### config.mk
export PLATFORM = ihp-sg13g2
export DESIGN_NAME = sram_access_sequencer_flat
export DESIGN_NICKNAME = d
export VERILOG_FILES = /design/src/rtl/sram_access_sequencer_if.sv /design/src/rtl/sram_access_sequencer.sv /design/src/flat_wrapper.sv
export SDC_FILE = /design/constraint.sdc
export NUM_CORES = 1
export LEC_CHECK = 0
export BUFFER_PORTS_ARGS = -buffer_cell sg13g2_buf_2
export CAP_MARGIN = 20
export CORE_UTILIZATION = 50
export CTS_CLUSTER_SIZE = 7
export DETAILED_ROUTE_END_ITERATION = 12
export PLACE_DENSITY = 0.84
export SLEW_MARGIN = 20
export SYNTH_ARGS = -nofsm -noshare
export SYNTH_HDL_FRONTEND = slang
export SYNTH_SLANG_ARGS = --single-unit
### constraint.sdc
create_clock -name i_clk -period 1.75 [get_ports i_clk]
set_input_delay 0.525 -clock i_clk [delete_from_list [all_inputs] [get_ports i_clk]]
set_output_delay 0.525 -clock i_clk [all_outputs]
set_load 0.02 [all_outputs]
### src/rtl/sram_access_sequencer_if.sv
// CPU request bus plus SRAM pin bundle shared by sram_access_sequencer and its environment.
// ByteEn exists only when SRAM_BYTE_ACCESS_EN is defined.
interface sram_access_sequencer_if #(
    parameter int ADDR_W      = 16,
    parameter int DATA_W      = 16,
    parameter int SRAM_ADDR_W = 20
);
    logic                   Req;
    logic                   R_W;
    logic [ADDR_W-1:0]      Addr;
    logic [DATA_W-1:0]      WData;
`ifdef SRAM_BYTE_ACCESS_EN
    logic                   ByteEn;
`endif
    logic [DATA_W-1:0]      RData;
    logic                   Ready;
    logic                   Busy;
    logic [SRAM_ADDR_W-1:0] SRAM_ADDR;
    logic                   SRAM_CE_N;
    logic                   SRAM_OE_N;
    logic                   SRAM_WE_N;
    logic                   SRAM_LB_N;
    logic                   SRAM_UB_N;
    logic [DATA_W-1:0]      SRAM_DQ_Out;
    logic                   SRAM_DQ_OE;
    logic [DATA_W-1:0]      SRAM_DQ_In;

    modport master (
`ifdef SRAM_BYTE_ACCESS_EN
        output ByteEn,
`endif
        output Req, R_W, Addr, WData, SRAM_DQ_In,
        input  RData, Ready, Busy, SRAM_ADDR, SRAM_CE_N, SRAM_OE_N, SRAM_WE_N,
        input  SRAM_LB_N, SRAM_UB_N, SRAM_DQ_Out, SRAM_DQ_OE
    );

    modport slave (
`ifdef SRAM_BYTE_ACCESS_EN
        input  ByteEn,
`endif
        input  Req, R_W, Addr, WData, SRAM_DQ_In,
        output RData, Ready, Busy, SRAM_ADDR, SRAM_CE_N, SRAM_OE_N, SRAM_WE_N,
        output SRAM_LB_N, SRAM_UB_N, SRAM_DQ_Out, SRAM_DQ_OE
    );
endinterface

### src/rtl/sram_access_sequencer.sv
// Registered request/ready sequencer driving asynchronous SRAM pins through setup, strobe, hold and turnaround.
// Define SRAM_BYTE_ACCESS_EN to add per-access byte-lane selection through ByteEn.
module sram_access_sequencer #(
    parameter int ADDR_W      = 16,
    parameter int DATA_W      = 16,
    parameter int SRAM_ADDR_W = 20,
    parameter int WAIT_STATES = 2,
    parameter int TURNAROUND  = 1
) (
    input  logic                   i_clk,
    input  logic                   i_reset,
    sram_access_sequencer_if.slave io_bus
);
    localparam logic [2:0] ST_IDLE   = 3'd0;
    localparam logic [2:0] ST_SETUP  = 3'd1;
    localparam logic [2:0] ST_ACCESS = 3'd2;
    localparam logic [2:0] ST_HOLD   = 3'd3;
    localparam logic [2:0] ST_TURN   = 3'd4;

    localparam int W_EFF   = (WAIT_STATES < 1) ? 1 : WAIT_STATES;
    localparam int T_EFF   = (TURNAROUND < 0) ? 0 : TURNAROUND;
    localparam int CNT_MAX = (W_EFF > T_EFF) ? W_EFF : T_EFF;
    localparam int CNT_W   = $clog2(CNT_MAX + 1);

    logic [2:0]             r_state;
    logic [CNT_W-1:0]       r_cnt;
    logic                   r_isWrite;
    logic [DATA_W-1:0]      r_rdata;
    logic                   r_ready;
    logic                   r_busy;
    logic [SRAM_ADDR_W-1:0] r_sramAddr;
    logic                   r_ceN;
    logic                   r_oeN;
    logic                   r_weN;
    logic                   r_lbN;
    logic                   r_ubN;
    logic [DATA_W-1:0]      r_dqOut;
    logic                   r_dqOe;

    logic                   w_accept;
    logic                   w_isWrite;
    logic                   w_laneLbN;
    logic                   w_laneUbN;
    logic [SRAM_ADDR_W-1:0] w_pinAddr;
    logic [DATA_W-1:0]      w_pinData;
    logic [DATA_W-1:0]      w_capData;
    logic [2:0]             w_nextState;
    logic [CNT_W-1:0]       w_nextCnt;
    logic [DATA_W-1:0]      w_nextRdata;
    logic                   w_ceN;
    logic                   w_oeN;
    logic                   w_weN;
    logic                   w_lbN;
    logic                   w_ubN;
    logic                   w_dqOe;

    // In IDLE the incoming request decides the first phase, afterwards the latched copy does.
    assign w_accept  = (r_state == ST_IDLE) && io_bus.Req;
    assign w_isWrite = (r_state == ST_IDLE) ? io_bus.R_W : r_isWrite;

`ifdef SRAM_BYTE_ACCESS_EN
    localparam int HALF_W = DATA_W / 2;

    logic r_laneLbN;
    logic r_laneUbN;
    logic w_selLbN;
    logic w_selUbN;

    assign w_selLbN  = io_bus.ByteEn & io_bus.Addr[0];
    assign w_selUbN  = io_bus.ByteEn & ~io_bus.Addr[0];
    assign w_laneLbN = (r_state == ST_IDLE) ? w_selLbN : r_laneLbN;
    assign w_laneUbN = (r_state == ST_IDLE) ? w_selUbN : r_laneUbN;
    assign w_pinAddr = io_bus.ByteEn ? SRAM_ADDR_W'(io_bus.Addr >> 1) : SRAM_ADDR_W'(io_bus.Addr);
    assign w_pinData = io_bus.ByteEn ? {2{io_bus.WData[HALF_W-1:0]}} : io_bus.WData;

    // A single disabled lane strobe identifies a byte read and which half to keep.
    always_comb begin
        w_capData = io_bus.SRAM_DQ_In;
        if (r_laneUbN) begin
            w_capData = {{HALF_W{1'b0}}, io_bus.SRAM_DQ_In[HALF_W-1:0]};
        end else if (r_laneLbN) begin
            w_capData = {{HALF_W{1'b0}}, io_bus.SRAM_DQ_In[DATA_W-1:HALF_W]};
        end
    end

    always_ff @(posedge i_clk) begin
        if (i_reset) begin
            r_laneLbN <= 1'b0;
            r_laneUbN <= 1'b0;
        end else if (w_accept) begin
            r_laneLbN <= w_selLbN;
            r_laneUbN <= w_selUbN;
        end
    end
`else
    assign w_laneLbN = 1'b0;
    assign w_laneUbN = 1'b0;
    assign w_pinAddr = SRAM_ADDR_W'(io_bus.Addr);
    assign w_pinData = io_bus.WData;
    assign w_capData = io_bus.SRAM_DQ_In;
`endif

    always_comb begin
        w_nextState = r_state;
        w_nextCnt   = r_cnt;
        w_nextRdata = r_rdata;
        case (r_state)
            ST_IDLE: begin
                if (io_bus.Req) begin
                    w_nextState = ST_SETUP;
                end
            end
            ST_SETUP: begin
                w_nextState = ST_ACCESS;
                w_nextCnt   = CNT_W'(W_EFF - 1);
            end
            ST_ACCESS: begin
                if (r_cnt == '0) begin
                    w_nextState = ST_HOLD;
                    if (!r_isWrite) begin
                        w_nextRdata = w_capData;
                    end
                end else begin
                    w_nextCnt = r_cnt - CNT_W'(1);
                end
            end
            ST_HOLD: begin
                if (T_EFF == 0) begin
                    w_nextState = ST_IDLE;
                end else begin
                    w_nextState = ST_TURN;
                    w_nextCnt   = CNT_W'(T_EFF - 1);
                end
            end
            ST_TURN: begin
                if (r_cnt == '0) begin
                    w_nextState = ST_IDLE;
                end else begin
                    w_nextCnt = r_cnt - CNT_W'(1);
                end
            end
            default: begin
                w_nextState = ST_IDLE;
            end
        endcase
    end

    // Pin strobes are decoded from the phase being entered so every pin leaves a flop.
    always_comb begin
        w_ceN  = 1'b1;
        w_oeN  = 1'b1;
        w_weN  = 1'b1;
        w_lbN  = 1'b1;
        w_ubN  = 1'b1;
        w_dqOe = 1'b0;
        case (w_nextState)
            ST_SETUP: begin
                w_ceN  = 1'b0;
                w_lbN  = w_laneLbN;
                w_ubN  = w_laneUbN;
                w_oeN  = w_isWrite;
                w_dqOe = w_isWrite;
            end
            ST_ACCESS: begin
                w_ceN  = 1'b0;
                w_lbN  = w_laneLbN;
                w_ubN  = w_laneUbN;
                w_oeN  = w_isWrite;
                w_weN  = !w_isWrite;
                w_dqOe = w_isWrite;
            end
            ST_HOLD: begin
                w_ceN  = 1'b0;
                w_lbN  = w_laneLbN;
                w_ubN  = w_laneUbN;
                w_dqOe = w_isWrite;
            end
            default: begin
                w_ceN = 1'b1;
            end
        endcase
    end

    always_ff @(posedge i_clk) begin
        if (i_reset) begin
            r_state    <= ST_IDLE;
            r_cnt      <= '0;
            r_isWrite  <= 1'b0;
            r_rdata    <= '0;
            r_ready    <= 1'b0;
            r_busy     <= 1'b0;
            r_sramAddr <= '0;
            r_ceN      <= 1'b1;
            r_oeN      <= 1'b1;
            r_weN      <= 1'b1;
            r_lbN      <= 1'b1;
            r_ubN      <= 1'b1;
            r_dqOut    <= '0;
            r_dqOe     <= 1'b0;
        end else begin
            r_state <= w_nextState;
            r_cnt   <= w_nextCnt;
            r_rdata <= w_nextRdata;
            r_ready <= (w_nextState == ST_HOLD);
            r_busy  <= (w_nextState != ST_IDLE);
            r_ceN   <= w_ceN;
            r_oeN   <= w_oeN;
            r_weN   <= w_weN;
            r_lbN   <= w_lbN;
            r_ubN   <= w_ubN;
            r_dqOe  <= w_dqOe;
            if (w_accept) begin
                r_isWrite  <= io_bus.R_W;
                r_sramAddr <= w_pinAddr;
                if (io_bus.R_W) begin
                    r_dqOut <= w_pinData;
                end
            end
        end
    end

    assign io_bus.RData       = r_rdata;
    assign io_bus.Ready       = r_ready;
    assign io_bus.Busy        = r_busy;
    assign io_bus.SRAM_ADDR   = r_sramAddr;
    assign io_bus.SRAM_CE_N   = r_ceN;
    assign io_bus.SRAM_OE_N   = r_oeN;
    assign io_bus.SRAM_WE_N   = r_weN;
    assign io_bus.SRAM_LB_N   = r_lbN;
    assign io_bus.SRAM_UB_N   = r_ubN;
    assign io_bus.SRAM_DQ_Out = r_dqOut;
    assign io_bus.SRAM_DQ_OE  = r_dqOe;
endmodule

### src/flat_wrapper.sv
// flat-port wrapper written by rule: the top's interface ports become plain ports
module sram_access_sequencer_flat 
#(
    parameter int ADDR_W      = 16,
    parameter int DATA_W      = 16,
    parameter int SRAM_ADDR_W = 20,
    parameter int WAIT_STATES = 2,
    parameter int TURNAROUND  = 1
)
  (i_clk, i_reset, io_bus_Req, io_bus_R_W, io_bus_Addr, io_bus_WData, io_bus_SRAM_DQ_In, io_bus_RData, io_bus_Ready, io_bus_Busy, io_bus_SRAM_ADDR, io_bus_SRAM_CE_N, io_bus_SRAM_OE_N, io_bus_SRAM_WE_N, io_bus_SRAM_LB_N, io_bus_SRAM_UB_N, io_bus_SRAM_DQ_Out, io_bus_SRAM_DQ_OE);
  sram_access_sequencer_if #(.ADDR_W(ADDR_W), .DATA_W(DATA_W), .SRAM_ADDR_W(SRAM_ADDR_W)) io_bus_i ();
  input  logic i_clk;
  input  logic i_reset;
  input wire logic [$bits(io_bus_i.Req)-1:0] io_bus_Req;
  input wire logic [$bits(io_bus_i.R_W)-1:0] io_bus_R_W;
  input wire logic [$bits(io_bus_i.Addr)-1:0] io_bus_Addr;
  input wire logic [$bits(io_bus_i.WData)-1:0] io_bus_WData;
  input wire logic [$bits(io_bus_i.SRAM_DQ_In)-1:0] io_bus_SRAM_DQ_In;
  output wire logic [$bits(io_bus_i.RData)-1:0] io_bus_RData;
  output wire logic [$bits(io_bus_i.Ready)-1:0] io_bus_Ready;
  output wire logic [$bits(io_bus_i.Busy)-1:0] io_bus_Busy;
  output wire logic [$bits(io_bus_i.SRAM_ADDR)-1:0] io_bus_SRAM_ADDR;
  output wire logic [$bits(io_bus_i.SRAM_CE_N)-1:0] io_bus_SRAM_CE_N;
  output wire logic [$bits(io_bus_i.SRAM_OE_N)-1:0] io_bus_SRAM_OE_N;
  output wire logic [$bits(io_bus_i.SRAM_WE_N)-1:0] io_bus_SRAM_WE_N;
  output wire logic [$bits(io_bus_i.SRAM_LB_N)-1:0] io_bus_SRAM_LB_N;
  output wire logic [$bits(io_bus_i.SRAM_UB_N)-1:0] io_bus_SRAM_UB_N;
  output wire logic [$bits(io_bus_i.SRAM_DQ_Out)-1:0] io_bus_SRAM_DQ_Out;
  output wire logic [$bits(io_bus_i.SRAM_DQ_OE)-1:0] io_bus_SRAM_DQ_OE;
  assign io_bus_i.Req = io_bus_Req;
  assign io_bus_i.R_W = io_bus_R_W;
  assign io_bus_i.Addr = io_bus_Addr;
  assign io_bus_i.WData = io_bus_WData;
  assign io_bus_i.SRAM_DQ_In = io_bus_SRAM_DQ_In;
  assign io_bus_RData = io_bus_i.RData;
  assign io_bus_Ready = io_bus_i.Ready;
  assign io_bus_Busy = io_bus_i.Busy;
  assign io_bus_SRAM_ADDR = io_bus_i.SRAM_ADDR;
  assign io_bus_SRAM_CE_N = io_bus_i.SRAM_CE_N;
  assign io_bus_SRAM_OE_N = io_bus_i.SRAM_OE_N;
  assign io_bus_SRAM_WE_N = io_bus_i.SRAM_WE_N;
  assign io_bus_SRAM_LB_N = io_bus_i.SRAM_LB_N;
  assign io_bus_SRAM_UB_N = io_bus_i.SRAM_UB_N;
  assign io_bus_SRAM_DQ_Out = io_bus_i.SRAM_DQ_Out;
  assign io_bus_SRAM_DQ_OE = io_bus_i.SRAM_DQ_OE;
  sram_access_sequencer #(.ADDR_W(ADDR_W), .DATA_W(DATA_W), .SRAM_ADDR_W(SRAM_ADDR_W), .WAIT_STATES(WAIT_STATES), .TURNAROUND(TURNAROUND)) u_core (.i_clk(i_clk), .i_reset(i_reset), .io_bus(io_bus_i));
endmodule
# == After elaboration in Yosys (flattened, before gate mapping) ==
# Cells that the tools add are included.
# totals
rom_bits,0
mem_bits_rw,0
ff_bits,60
word_cells,48
latch_bits,0
in_bits,52
mem_count,0
# classes
n_eq_ne,8
muxes,8
shifts,0
n_mul,0
bitwise_logic,4
n_addsub,1
reduce_logical,15
n_lt_le_gt_ge,0
div,0
# op_table
op,count
$pmux W3 S5,1
$eq A3 B2 Y1 const B,4
$reduce_or A2 Y1,5
$mux W3,3
$eq A3 B1 Y1 const B,2
$pmux W2 S3,1
$reduce_bool A3 Y1,2
$not A1 Y1,4
$reduce_and A2 Y1,2
$eq A3 B3 Y1 const B,1
$logic_not A3 Y1,1
$reduce_and A3 Y1,1
$reduce_or A3 Y1,1
$logic_not A2 Y1,1
$mux W1,2
$mux W2,1
$ne A2 B2 Y1 const B,1
$sub A2 B1 Y2 const B,1
$logic_and A1 B1 Y1,1
$logic_not A1 Y1,1

# == Logic depth before layout (Yosys ltp) ==
# Gate-level depths: netlist of the first run.
# logic_depth
ltp_word,7
depth_mapped,7

# == Worst setup path before layout of the first run ==
# No wires, ideal clock.
# synth_timing
kind,in2reg
startpoint,input io_bus_Req
endpoint,"register u_core.r_dqOut[15], in the netlist u_core.io_bus.SRAM_DQ_Out[15]"
t_required_ns,1.621
t_arrival_ns,0.936
path_slack_ns,0.685
setup_ns,0.129
n_path_buf,2
path_stages,5
path_cell_list,nand3_1 -> buf_1 -> buf_2 -> nand2_1 -> a21oi_1
# synth_between
elab_chain_len,2
# synth_rtl
item,line,text
start: declaration,flat_wrapper.sv:14,input wire logic [$bits(io_bus_i.Req)-1:0] io_bus_Req;
$logic_and A1 B1 Y1,sram_access_sequencer.sv:58,assign w_accept = (r_state == ST_IDLE) && io_bus.Req;
$reduce_and A2 Y1 (no source line),-,
end signal: assignment,sram_access_sequencer.sv:216,r_dqOut <= w_pinData;
end: declaration,sram_access_sequencer.sv:37,logic [DATA_W-1:0] r_dqOut;
# Every way passes these cells.
# A chain may end at the register's enable or synchronous reset.

# == Worst setup path after layout of the first run ==
# layout_timing
startpoint,register u_core.r_state[0]
endpoint,"register u_core.r_dqOut[11], in the netlist u_core.io_bus.SRAM_DQ_Out[11]"
# layout_between
elab_chain_len,3
# layout_rtl
item,line,text
start: declaration,sram_access_sequencer.sv:25,logic [2:0] r_state;
start signal: assignment,sram_access_sequencer.sv:201,r_state <= w_nextState;
$logic_not A3 Y1,sram_access_sequencer.sv:58,
$logic_and A1 B1 Y1,sram_access_sequencer.sv:58,
$reduce_and A2 Y1 (no source line),-,
# Every way passes these cells.

==> metrics.csv, run 1 <==
stage,metric,value,unit
logic_synthesis,synth_area_leaders,"dfrbpq_1, nand2_1, a21oi_1",
outcome,violations,fanout limit,
global_routing,grt_pass1_wl,15300,um
setup_path,worstPathRequired,1.95,ns
floorplanning,start_util,52.7,%
logic_synthesis,yosys.area.top_type_share,59.6,%
outcome,status,finished with violations,
clocking,path_clk_slew,0.03,ns
floorplanning,die_w,134,um
finish,drive_gt1_share,31.8,%
place,dpl_cell_area,6280,um^2
logic_synthesis,synth_cell_types,30,
place,gp_congestion,0.516,
drt,dr_wl_metal4,182,um
drt,drtIter0Drc,100,
logic_synthesis,avgSynthCellArea,17.5,um^2
sta,post-route-period-util,70.8,%
clocking,post_cts_resized,0,
floorplanning,taps,0,
setup_path,cp.arrival,1.44,ns
setup_path,worstPathMaxFanout,8,
logic_synthesis,syn_inst,282,
drt,drc,0,
clocking,insertion_delay,0.32,ns
finish,area.sequential,2940,um^2
drt,routed_wl,9990,um
clocking,ctsLongestPathBuffers,2,
setup_path,cp_slowest_cell,nand3_1,
run,cap_violations,0,
finish,num_antenna_cells,0,
drt,wl_per_cell,21.3,um
logic_synthesis,synth-seq-cells,60,
place,portBuffers,107,
finish,final_cell_mix,"buf_2, nand2_1, dfrbpq_1, tiehi, a21oi_1",
setup_path,cp_top_family,simple AND/OR/NAND/NOR gates,
logic_synthesis,synth_area,4930,um^2
logic_synthesis,yosysWarningCount,1,
setup_path,max_stage_delay,0.25,ns
place,place_inst,448,
power,pwr_density_cell,504,nW/um^2
setup_path,crit_top_cell,buf_1,
clocking,htree_levels,4,
finish,multi_input_area,1710,um^2
setup_path,criticalPathCategory,register to register,
sta,drv_fanout,1,
sta,setup_tns,0,ns
place,dp_hpwl,8170,um
global_routing,overflow,0,
sta,drv_slew,0,
sta,fmax,807,MHz
floorplanning,die_h,134,um
global_routing,grt_pass1_vias,2453,
drt,firstDrtPassIters,4,
sta,tightest_slew,0.425,ns
sta,rsz0062_at_grt,false,
floorplanning,dieArea,18000,um^2
logic_synthesis,yosysTopAreaCell,dfrbpq_1,
finish,nFillCells,456,
power,leakagePower,205,nW
clocking,cts_setup_buffers,0,
sta,slew_headroom,83.0,%
sta,setup_violations,0,
finish,final_cells,469,
power,peakVddDrop,5.80,mV
finish,post-route-util,71.6,%
drt,vias,2236,
finish,final_area,6690,um^2
sta,finalHoldViolations,0,
logic_synthesis,ys_seq_area_share,59.6,%
drt,wl_metal3,4180,um
drt,via_per_inst,4.77,
floorplanning,pin_count,112,
drt,drtAntennaViolNets,0,
drt,drt-metal2-wl,5630,um
sta,whs,0.299,ns
floorplanning,core,9340,um^2
logic_synthesis,synth_ff_type,dfrbpq_1,
global_routing,grt_usage,7.80,%
sta,fin_skew,0.00294,ns
floorplanning,fp-row-count,25,
worst_hold_path,worstHoldPathType,register to register,
setup_path,path_cells,buf_1 > nor3_2 > nand3_1 > buf_1 > nand2_1 > a21oi_1,
global_routing,antenna_found_initial,0,
clocking,cts_sinks,60,
finish,final_common_cell,buf_2,
clocking,postCtsHoldBufs,0,
global_routing,grt_max_degree,17,
drt,top_layer,Metal4,
sta,layout_min_cycle_time,1.24,ns
finish,synthToLayoutAreaGrowth,35.8,%
setup_path,crit_buf_inv,2,
setup_path,worst_setup_path_end_kind,register,
clocking,cts_root_buffer,buf_4,
clocking,cts_inserted_buffers,17,
setup_path,critPathLaunchType,register,
finish,nets,519,
clocking,cts_tree,done,
[layer usage]
metal	up-vias	GRT usage, %
Metal5	-	0
Metal4	0	0.365
Metal3	22	11.7
Metal2	945	20.2
Metal1	1269	-
[layout make-up]
| type | instances | share of cell area (%) |
|---|---|---|
| Clock buffer | 17 | 5.86 |
| Clock inverter | 4 | 0.325 |
| Inverter | 2 | 0.163 |
| Multi-Input combinational cell | 192 | 25.6 |
| Sequential cell | 60 | 43.9 |
| Tie cell | 64 | 6.94 |
| Timing Repair Buffer | 130 | 17.2 |
[through the flow]
stage / setup slack, ns / total power, mW
2_1_floorplan: 0.685 / 2.20
3_3_place_gp: 0.497 / 2.31
3_5_place_dp: 0.455 / 2.32
4_1_cts: 0.509 / 3.40
5_1_grt: 0.407 / 3.51
6_report: 0.511 / 3.37
[power breakdown]
| part | internal, mW | switching (mW) |
|---|---|---|
| registers | 1.95 | 0.0280 |
| logic | 0.132 | 0.195 |
| clock network | 0.693 | 0.376 |
[flip-flops by register name (all words and copies together) (netlist names)]
name	count
u_core.io_bus.RData	16
u_core.io_bus.SRAM_ADDR	16
u_core.io_bus.SRAM_DQ_Out	16
u_core.r_state	3
u_core.r_cnt	2
u_core.io_bus.Busy	1
u_core.io_bus.Ready	1
u_core.io_bus.SRAM_DQ_OE	1
u_core.io_bus.SRAM_LB_N	1
u_core.io_bus.SRAM_OE_N	1
u_core.io_bus.SRAM_WE_N	1
u_core.r_isWrite	1
[logic make-up after synthesis]
logic type	synth area share, %
AO/OA/AOI/OAI	11.8
buffers and inverters	5.34
other	0.295
flip-flops	59.6
XOR/XNOR	0.295
multiplexers	0.736
AND/OR/NAND/NOR	21.9
[worst reg2reg max path, delay by kind of cell (launching register included)]
kind	cells	stage delay (ns)
buf+inv	2	0.33
compound gates	1	0.06
flops	1	0.23
simple gates	3	0.50
[worst paths after layout]
path,startpoint,end,slack (ns),depth (start not counted)
max,u_core.r_state[0]$_SDFF_PP0_,u_core.io_bus.SRAM_DQ_Out[11]$_SDFFE_PP0P_,0.51,6
min,u_core.io_bus.SRAM_DQ_Out[3]$_SDFFE_PP0P_,u_core.io_bus.SRAM_DQ_Out[3]$_SDFFE_PP0P_,0.30,2
max reg2reg,u_core.r_state[0]$_SDFF_PP0_,u_core.io_bus.SRAM_DQ_Out[11]$_SDFFE_PP0P_,0.51,6
min reg2reg,u_core.io_bus.SRAM_DQ_Out[3]$_SDFFE_PP0P_,u_core.io_bus.SRAM_DQ_Out[3]$_SDFFE_PP0P_,0.30,2
[Yosys cell counts, types with 3 or more instances]
master / number
nand2_2: 11
a21oi_1: 46
nand2b_1: 3
buf_2: 5
a21oi_2: 10
dfrbpq_1: 60
buf_1: 16
nor3_1: 4
or2_1: 4
nor2_1: 5
buf_4: 3
nand2_1: 89
nor2b_1: 3
nand3_1: 3
No activity file was read; power rests on OpenSTA's default activity.
==> inputs of run 2 (changes only) <==
CORE_UTILIZATION = 45   (was 50)
PLACE_DENSITY = 0.79   (was 0.84)
clock period = 1 ns   (was 1.75 ns; I/O delays follow)
==> metrics.csv, run 2 (synthesized netlist as in run 1, its figures left out) <==
stage,metric,value,unit,change
finish,nets,546,,was 519
floorplanning,die_h,140,um,was 134 um
sta,fin_skew,0.00395,ns,was 0.00294 ns
drt,wl_per_cell,21.5,um,was 21.3 um
clocking,insertion_delay,0.33,ns,was 0.32 ns
finish,final_common_cell,buf_2,,unchanged
outcome,status,finished with violations,,unchanged
power,pwr_density_cell,851,nW/um^2,was 504 nW/um^2
setup_path,worstPathRequired,1.19,ns,was 1.95 ns
clocking,ctsLongestPathBuffers,2,,unchanged
setup_path,critPathLaunchType,register,,unchanged
setup_path,rrSetupSlack,0.03,ns,was 0.51 ns
sta,setup_violations,0,,unchanged
global_routing,grt_max_degree,17,,unchanged
sta,tightest_slew,0.191,ns,was 0.425 ns
run,cap_violations,0,,unchanged
drt,drtAntennaViolNets,0,,unchanged
finish,num_antenna_cells,0,,unchanged
global_routing,grt_usage,7.54,%,was 7.80%
drt,via_per_inst,4.86,,was 4.77
setup_path,startpoint,u_core.r_state[2]$_SDFF_PP0_,,was u_core.r_state[0]$_SDFF_PP0_
power,peakVddDrop,7.49,mV,was 5.80 mV
sta,rsz0062_at_grt,true,,was false
outcome,violations,fanout limit,,unchanged
sta,layout_min_cycle_time,0.972,ns,was 1.24 ns
floorplanning,die_w,140,um,was 134 um
drt,vias,2412,,was 2236
drt,routed_wl,10700,um,was 9990 um
drt,drc,0,,unchanged
clocking,htree_levels,4,,unchanged
setup_path,rr_worst_depth,5,,was 6
clocking,path_clk_slew,0.03,ns,about the same
clocking,cts_sinks,60,,unchanged
drt,firstDrtPassIters,4,,unchanged
clocking,cts_root_buffer,buf_4,,unchanged
setup_path,worstPathMaxFanout,6,,was 8
sta,post-route-period-util,97.2,%,was 70.8%
sta,drv_fanout,1,,unchanged
sta,finalHoldViolations,0,,unchanged
floorplanning,taps,0,,unchanged
setup_path,rr_startpoint,u_core.r_state[2]$_SDFF_PP0_,,was u_core.r_state[0]$_SDFF_PP0_
setup_path,worst_setup_path_end_kind,register,,unchanged
setup_path,cp.arrival,1.17,ns,was 1.44 ns
clocking,cts_inserted_buffers,17,,unchanged
power,leakagePower,269,nW,was 205 nW
sta,drv_slew,0,,unchanged
floorplanning,core,10600,um^2,was 9340 um^2
place,portBuffers,107,,unchanged
sta,whs,0.134,ns,was 0.299 ns
setup_path,criticalPathCategory,register to register,,unchanged
finish,drive_gt1_share,37.9,%,was 31.8%
sta,setup_ws,0.0284,ns,was 0.511 ns
finish,post-route-util,66.7,%,was 71.6%
finish,nFillCells,529,,was 456
drt,drtIter0Drc,157,,was 100
place,place_ws,-0.0291,ns,was 0.455 ns
floorplanning,pin_count,112,,unchanged
sta,fmax,1030,MHz,was 807 MHz
setup_path,cp-endpoint,u_core.io_bus.SRAM_DQ_Out[12]$_SDFFE_PP0P_,,was u_core.io_bus.SRAM_DQ_Out[11]$_SDFFE_PP0P_
global_routing,grt_pass1_vias,2589,,was 2453
finish,final_cell_mix,"buf_2, nand2_1, tiehi, dfrbpq_1, a21oi_1",,"was buf_2, nand2_1, dfrbpq_1, tiehi, a21oi_1"
place,dp_hpwl,8460,um,was 8170 um
clocking,cts_tree,done,,unchanged
worst_hold_path,worstHoldPathType,input pin to register,,was register to register
global_routing,antenna_found_initial,0,,unchanged
floorplanning,fp-row-count,27,,was 25
place,place_inst,463,,was 448
sta,slew_headroom,92.4,%,was 83.0%
floorplanning,start_util,46.4,%,was 52.7%
finish,synthToLayoutAreaGrowth,43.9,%,was 35.8%
global_routing,grt_pass1_wl,16300,um,was 15300 um
place,gp_congestion,0.532,,was 0.516
setup_path,r2r_end,u_core.io_bus.SRAM_DQ_Out[12]$_SDFFE_PP0P_,,was u_core.io_bus.SRAM_DQ_Out[11]$_SDFFE_PP0P_
finish,final_cells,496,,was 469
global_routing,overflow,0,,unchanged
floorplanning,dieArea,19500,um^2,was 18000 um^2
[run 2: changes by cell type in the layout (fill, tap and decap cells not counted)]
cell / previous run / this run
buf_4: 1 / 8
and3_1: 1 / 0
dfrbpq_2: 0 / 3
a21oi_2: 10 / 16
dfrbpq_1: 60 / 57
buf_1: 22 / 28
and3_2: 0 / 1
nand2_1: 89 / 82
and2_1: 2 / 1
nand2_2: 11 / 18
a21oi_1: 46 / 40
buf_8: 17 / 21
buf_2: 107 / 117
and2_2: 0 / 1
[run 2: worst min path at each step]
stage,end,depth (start not counted),from
floorplan,u_core.r_cnt[1]$_SDFFE_PP0P_,2,u_core.r_cnt[1]$_SDFFE_PP0P_
CTS,u_core.io_bus.RData[5]$_SDFFE_PP0P_,3,io_bus_SRAM_DQ_In[5]
global route,u_core.io_bus.RData[10]$_SDFFE_PP0P_,3,io_bus_SRAM_DQ_In[10]
global placement,u_core.io_bus.RData[13]$_SDFFE_PP0P_,2,u_core.io_bus.RData[13]$_SDFFE_PP0P_
finish,u_core.io_bus.RData[5]$_SDFFE_PP0P_,3,io_bus_SRAM_DQ_In[5]
detailed placement,u_core.io_bus.RData[0]$_SDFFE_PP0P_,2,u_core.io_bus.RData[0]$_SDFFE_PP0P_
[run 2: worst max-delay path: stages (launching register included)]
cell	delay, ns
dfrbpq_2	0.19
nor3_2	0.15
and3_2	0.22
buf_2	0.11
nand2_1	0.07
a21oi_1	0.10
[run 2: cell type report]
class | count | area [um^2] | area share [%]
inverters | 2 | 10.9 | 0.154
tie cells | 64 | 464 | 6.55
repair buffers | 157 | 1480 | 20.9
multi-input cells | 192 | 1770 | 25.0
flip-flops and latches | 60 | 2940 | 41.5
clock inverters | 4 | 21.8 | 0.307
clock buffers | 17 | 392 | 5.53
[run 2: what timing repair did]
item                                    in CTS  in global routing
setup buffers                                1                 11
pin swaps                                    3                  8
gates resized for setup                      4                 29
hold buffers                                 0                  0
endpoints found under the setup margin      21                 51
hold endpoints to repair                     0                  0
gates cloned                                 0                  0
[run 2: where the power goes]
group / switching (mW) / internal, mW
registers: 0.0461 / 3.41
logic: 0.373 / 0.299
clock network: 0.683 / 1.21
[run 2: metrics by stage]
step | power [mW] | setup TNS (ns) | area (um^2)
6_report | 6.03 | 0 | 7090
5_1_grt | 6.26 | -0.178 | 7090
4_1_cts | 6.01 | 0 | 6880
3_5_place_dp | 4.11 | -0.151 | 6450
3_3_place_gp | 4.09 | 0 | 6450
2_1_floorplan | 3.84 | 0 | 5380
[run 2: per-layer routing]
layer / up-vias / track usage [%] / wire length, um / part of all wire [%]
Metal5: - / 0 / 0 / 0
Metal1: 1327 / - / - / -
Metal4: 0 / 0 / 157 / 1.5
Metal3: 32 / 11.6 / 4440 / 42
Metal2: 1053 / 19.5 / 6060 / 57
==> inputs of run 3 (changes only) <==
CELL_PAD_IN_SITES_DETAIL_PLACEMENT = 1   (was unset)
CELL_PAD_IN_SITES_GLOBAL_PLACEMENT = 1   (was unset)
CORE_UTILIZATION = 36   (was 45)
CTS_BUF_LIST = sg13g2_buf_2   (was unset)
MAX_ROUTING_LAYER = Metal4   (was unset)
PLACE_DENSITY = 0.82   (was 0.79)
==> metrics.csv, run 3 (synthesized netlist as in run 1, its figures left out) <==
stage,metric,value,unit,change
drt,drt-metal2-wl,6540,um,was 6060 um
drt,top_layer,Metal4,,unchanged
floorplanning,die_w,152,um,was 140 um
sta,slew_headroom,92.5,%,was 92.4%
finish,final_common_cell,buf_2,,unchanged
global_routing,antenna_found_initial,0,,unchanged
sta,layout_min_cycle_time,1.01,ns,was 0.972 ns
finish,drive_gt1_share,40.1,%,was 37.9%
clocking,cts_tree,done,,unchanged
sta,setup_violations,1,,was 0
clocking,cts_sinks,60,,unchanged
finish,final_cells,496,,unchanged
clocking,path_clk_slew,0.06,ns,was 0.03 ns
drt,dr_wl_metal4,156,um,was 157 um
floorplanning,taps,0,,unchanged
clocking,ctsLongestPathBuffers,2,,unchanged
finish,multi_input_area,1790,um^2,was 1770 um^2
global_routing,overflow,0,,unchanged
drt,routed_wl,11500,um,was 10700 um
place,dp_hpwl,9210,um,was 8460 um
sta,fmax,989,MHz,was 1030 MHz
setup_path,r2r_end,u_core.io_bus.SRAM_DQ_Out[5]$_SDFFE_PP0P_,,was u_core.io_bus.SRAM_DQ_Out[12]$_SDFFE_PP0P_
run,cap_violations,0,,unchanged
power,p_total,5.04,mW,was 6.03 mW
floorplanning,core,13200,um^2,was 10600 um^2
setup_path,worst_setup_path_end_kind,register,,unchanged
drt,drtIter0Drc,118,,was 157
sta,fin_skew,0.00574,ns,was 0.00395 ns
drt,wl_per_cell,23.3,um,was 21.5 um
clocking,htree_levels,4,,unchanged
sta,tightest_slew,0.187,ns,was 0.191 ns
sta,setup_tns,-0.0116,ns,was 0 ns
drt,wl_metal3,4840,um,was 4440 um
finish,area.sequential,2960,um^2,was 2940 um^2
sta,drv_slew,0,,unchanged
floorplanning,dieArea,23100,um^2,was 19500 um^2
setup_path,critPathLaunchType,register,,unchanged
global_routing,grt_pass1_wl,17400,um,was 16300 um
power,leakagePower,372,nW,was 269 nW
outcome,status,finished with violations,,unchanged
worst_hold_path,worstHoldPathType,input pin to register,,unchanged
sta,setup_ws,-0.0116,ns,was 0.0284 ns
place,portBuffers,107,,unchanged
finish,nets,546,,unchanged
sta,drv_fanout,1,,unchanged
finish,final_cell_mix,"buf_2, nand2_1, tiehi, dfrbpq_1, a21oi_1",,unchanged
drt,vias,2381,,was 2412
clocking,cts_inserted_buffers,17,,unchanged
clocking,postCtsHoldBufs,0,,unchanged
drt,drtAntennaViolNets,0,,unchanged
setup_path,rrSetupSlack,-0.01,ns,was 0.03 ns
sta,whs,0.146,ns,was 0.134 ns
drt,firstDrtPassIters,4,,unchanged
setup_path,criticalPathCategory,register to register,,unchanged
global_routing,grt_pass1_vias,2598,,was 2589
global_routing,grt_max_degree,17,,unchanged
floorplanning,fp-row-count,30,,was 27
finish,synthToLayoutAreaGrowth,42.2,%,was 43.9%
power,peakVddDrop,10.2,mV,was 7.49 mV
setup_path,worstPathMaxFanout,8,,was 6
finish,post-route-util,53.0,%,was 66.7%
sta,finalHoldViolations,0,,unchanged
setup_path,rr_startpoint,u_core.r_state[1]$_SDFF_PP0_,,was u_core.r_state[2]$_SDFF_PP0_
setup_path,rr_worst_depth,5,,unchanged
finish,num_antenna_cells,0,,unchanged
floorplanning,start_util,37.3,%,was 46.4%
finish,nFillCells,952,,was 529
place,place_inst,461,,was 463
power,pwr_density_cell,719,nW/um^2,was 851 nW/um^2
setup_path,cp.arrival,1.19,ns,was 1.17 ns
sta,rsz0062_at_grt,true,,unchanged
clocking,insertion_delay,0.31,ns,was 0.33 ns
drt,via_per_inst,4.80,,was 4.86
setup_path,worstPathRequired,1.17,ns,was 1.19 ns
floorplanning,pin_count,112,,unchanged
setup_path,cp-endpoint,u_core.io_bus.SRAM_DQ_Out[5]$_SDFFE_PP0P_,,was u_core.io_bus.SRAM_DQ_Out[12]$_SDFFE_PP0P_
sta,post-route-period-util,101,%,was 97.2%
place,gp_congestion,0.690,,was 0.532
drt,drc,0,,unchanged
clocking,cts_root_buffer,buf_2,,was buf_4
global_routing,grt_usage,9.33,%,was 7.54%
outcome,violations,"fanout limit, setup timing",,was fanout limit
setup_path,startpoint,u_core.r_state[1]$_SDFF_PP0_,,was u_core.r_state[2]$_SDFF_PP0_
floorplanning,die_h,152,um,was 140 um
==> run 3: changes by cell type in the layout (fill, tap and decap cells not counted), moves of 2 or more <==
cell      change
buf_2        +12
buf_16        +2
a21oi_1       -3
dfrbpq_1      -8
a21oi_2       +3
buf_1         +2
buf_8        -11
buf_4         -5
dfrbpq_2      +8
==> run 3: repair_timing <==
action                     4_1_cts  5_1_grt
gates resized for setup          0       51
setup buffers                    1       13
cloned                           0        0
pin swaps                        3        7
setup endpoints to repair       13       55
==> run 3: routing by layer <==
metal	GRT usage, %	vias up
Metal4	0	0
Metal1	-	1319
Metal3	10.1	23
Metal2	17.6	1039
Metal5	-	-
==> run 3: cell type report <==
| class | instances | share of cell area, % |
|---|---|---|
| inverter | 2 | 0.155 |
| multi-input combinational | 192 | 25.6 |
| clock buffer | 17 | 2.20 |
| clock inverter | 4 | 0.311 |
| tie | 64 | 6.63 |
| sequential | 60 | 42.2 |
| timing repair buffer | 157 | 22.9 |
==> run 3: where the power goes <==
part           switching [mW]  internal (mW)
clock network           0.527          0.341
registers              0.0462           3.40
logic                   0.388          0.338
total                   0.962           4.08
==> run 3: critical path, stage by stage, from the launching register on <==
cell and delay (ns):
dfrbpq_2 0.20, nor3_2 0.18, and3_2 0.24, buf_8 0.10, nand2_1 0.07, a21oi_1 0.08
==> run 3: worst min-delay path by stage <==
stage / cells past startpoint / slack (ns) / startpoint / endpoint
floorplan: 2 / 0.27 / u_core.r_cnt[1]$_SDFFE_PP0P_ / u_core.r_cnt[1]$_SDFFE_PP0P_
global placement: 2 / 0.28 / u_core.io_bus.SRAM_ADDR[15]$_SDFFE_PP0P_ / u_core.io_bus.SRAM_ADDR[15]$_SDFFE_PP0P_
detailed placement: 2 / 0.29 / u_core.io_bus.SRAM_ADDR[13]$_SDFFE_PP0P_ / u_core.io_bus.SRAM_ADDR[13]$_SDFFE_PP0P_
CTS: 3 / 0.12 / io_bus_SRAM_DQ_In[4] / u_core.io_bus.RData[4]$_SDFFE_PP0P_
global route: 3 / 0.09 / io_bus_SRAM_DQ_In[9] / u_core.io_bus.RData[9]$_SDFFE_PP0P_
finish: 3 / 0.15 / io_bus_SRAM_DQ_In[4] / u_core.io_bus.RData[4]$_SDFFE_PP0P_
==> run 3: stage by stage <==
step	worst slack (ns)	area, um^2
6_report	-0.0116	7010
5_1_grt	-0.0846	7010
4_1_cts	0.00731	6650
3_5_place_dp	-0.00567	6460
3_3_place_gp	0.0472	6460
2_1_floorplan	0.00422	5380
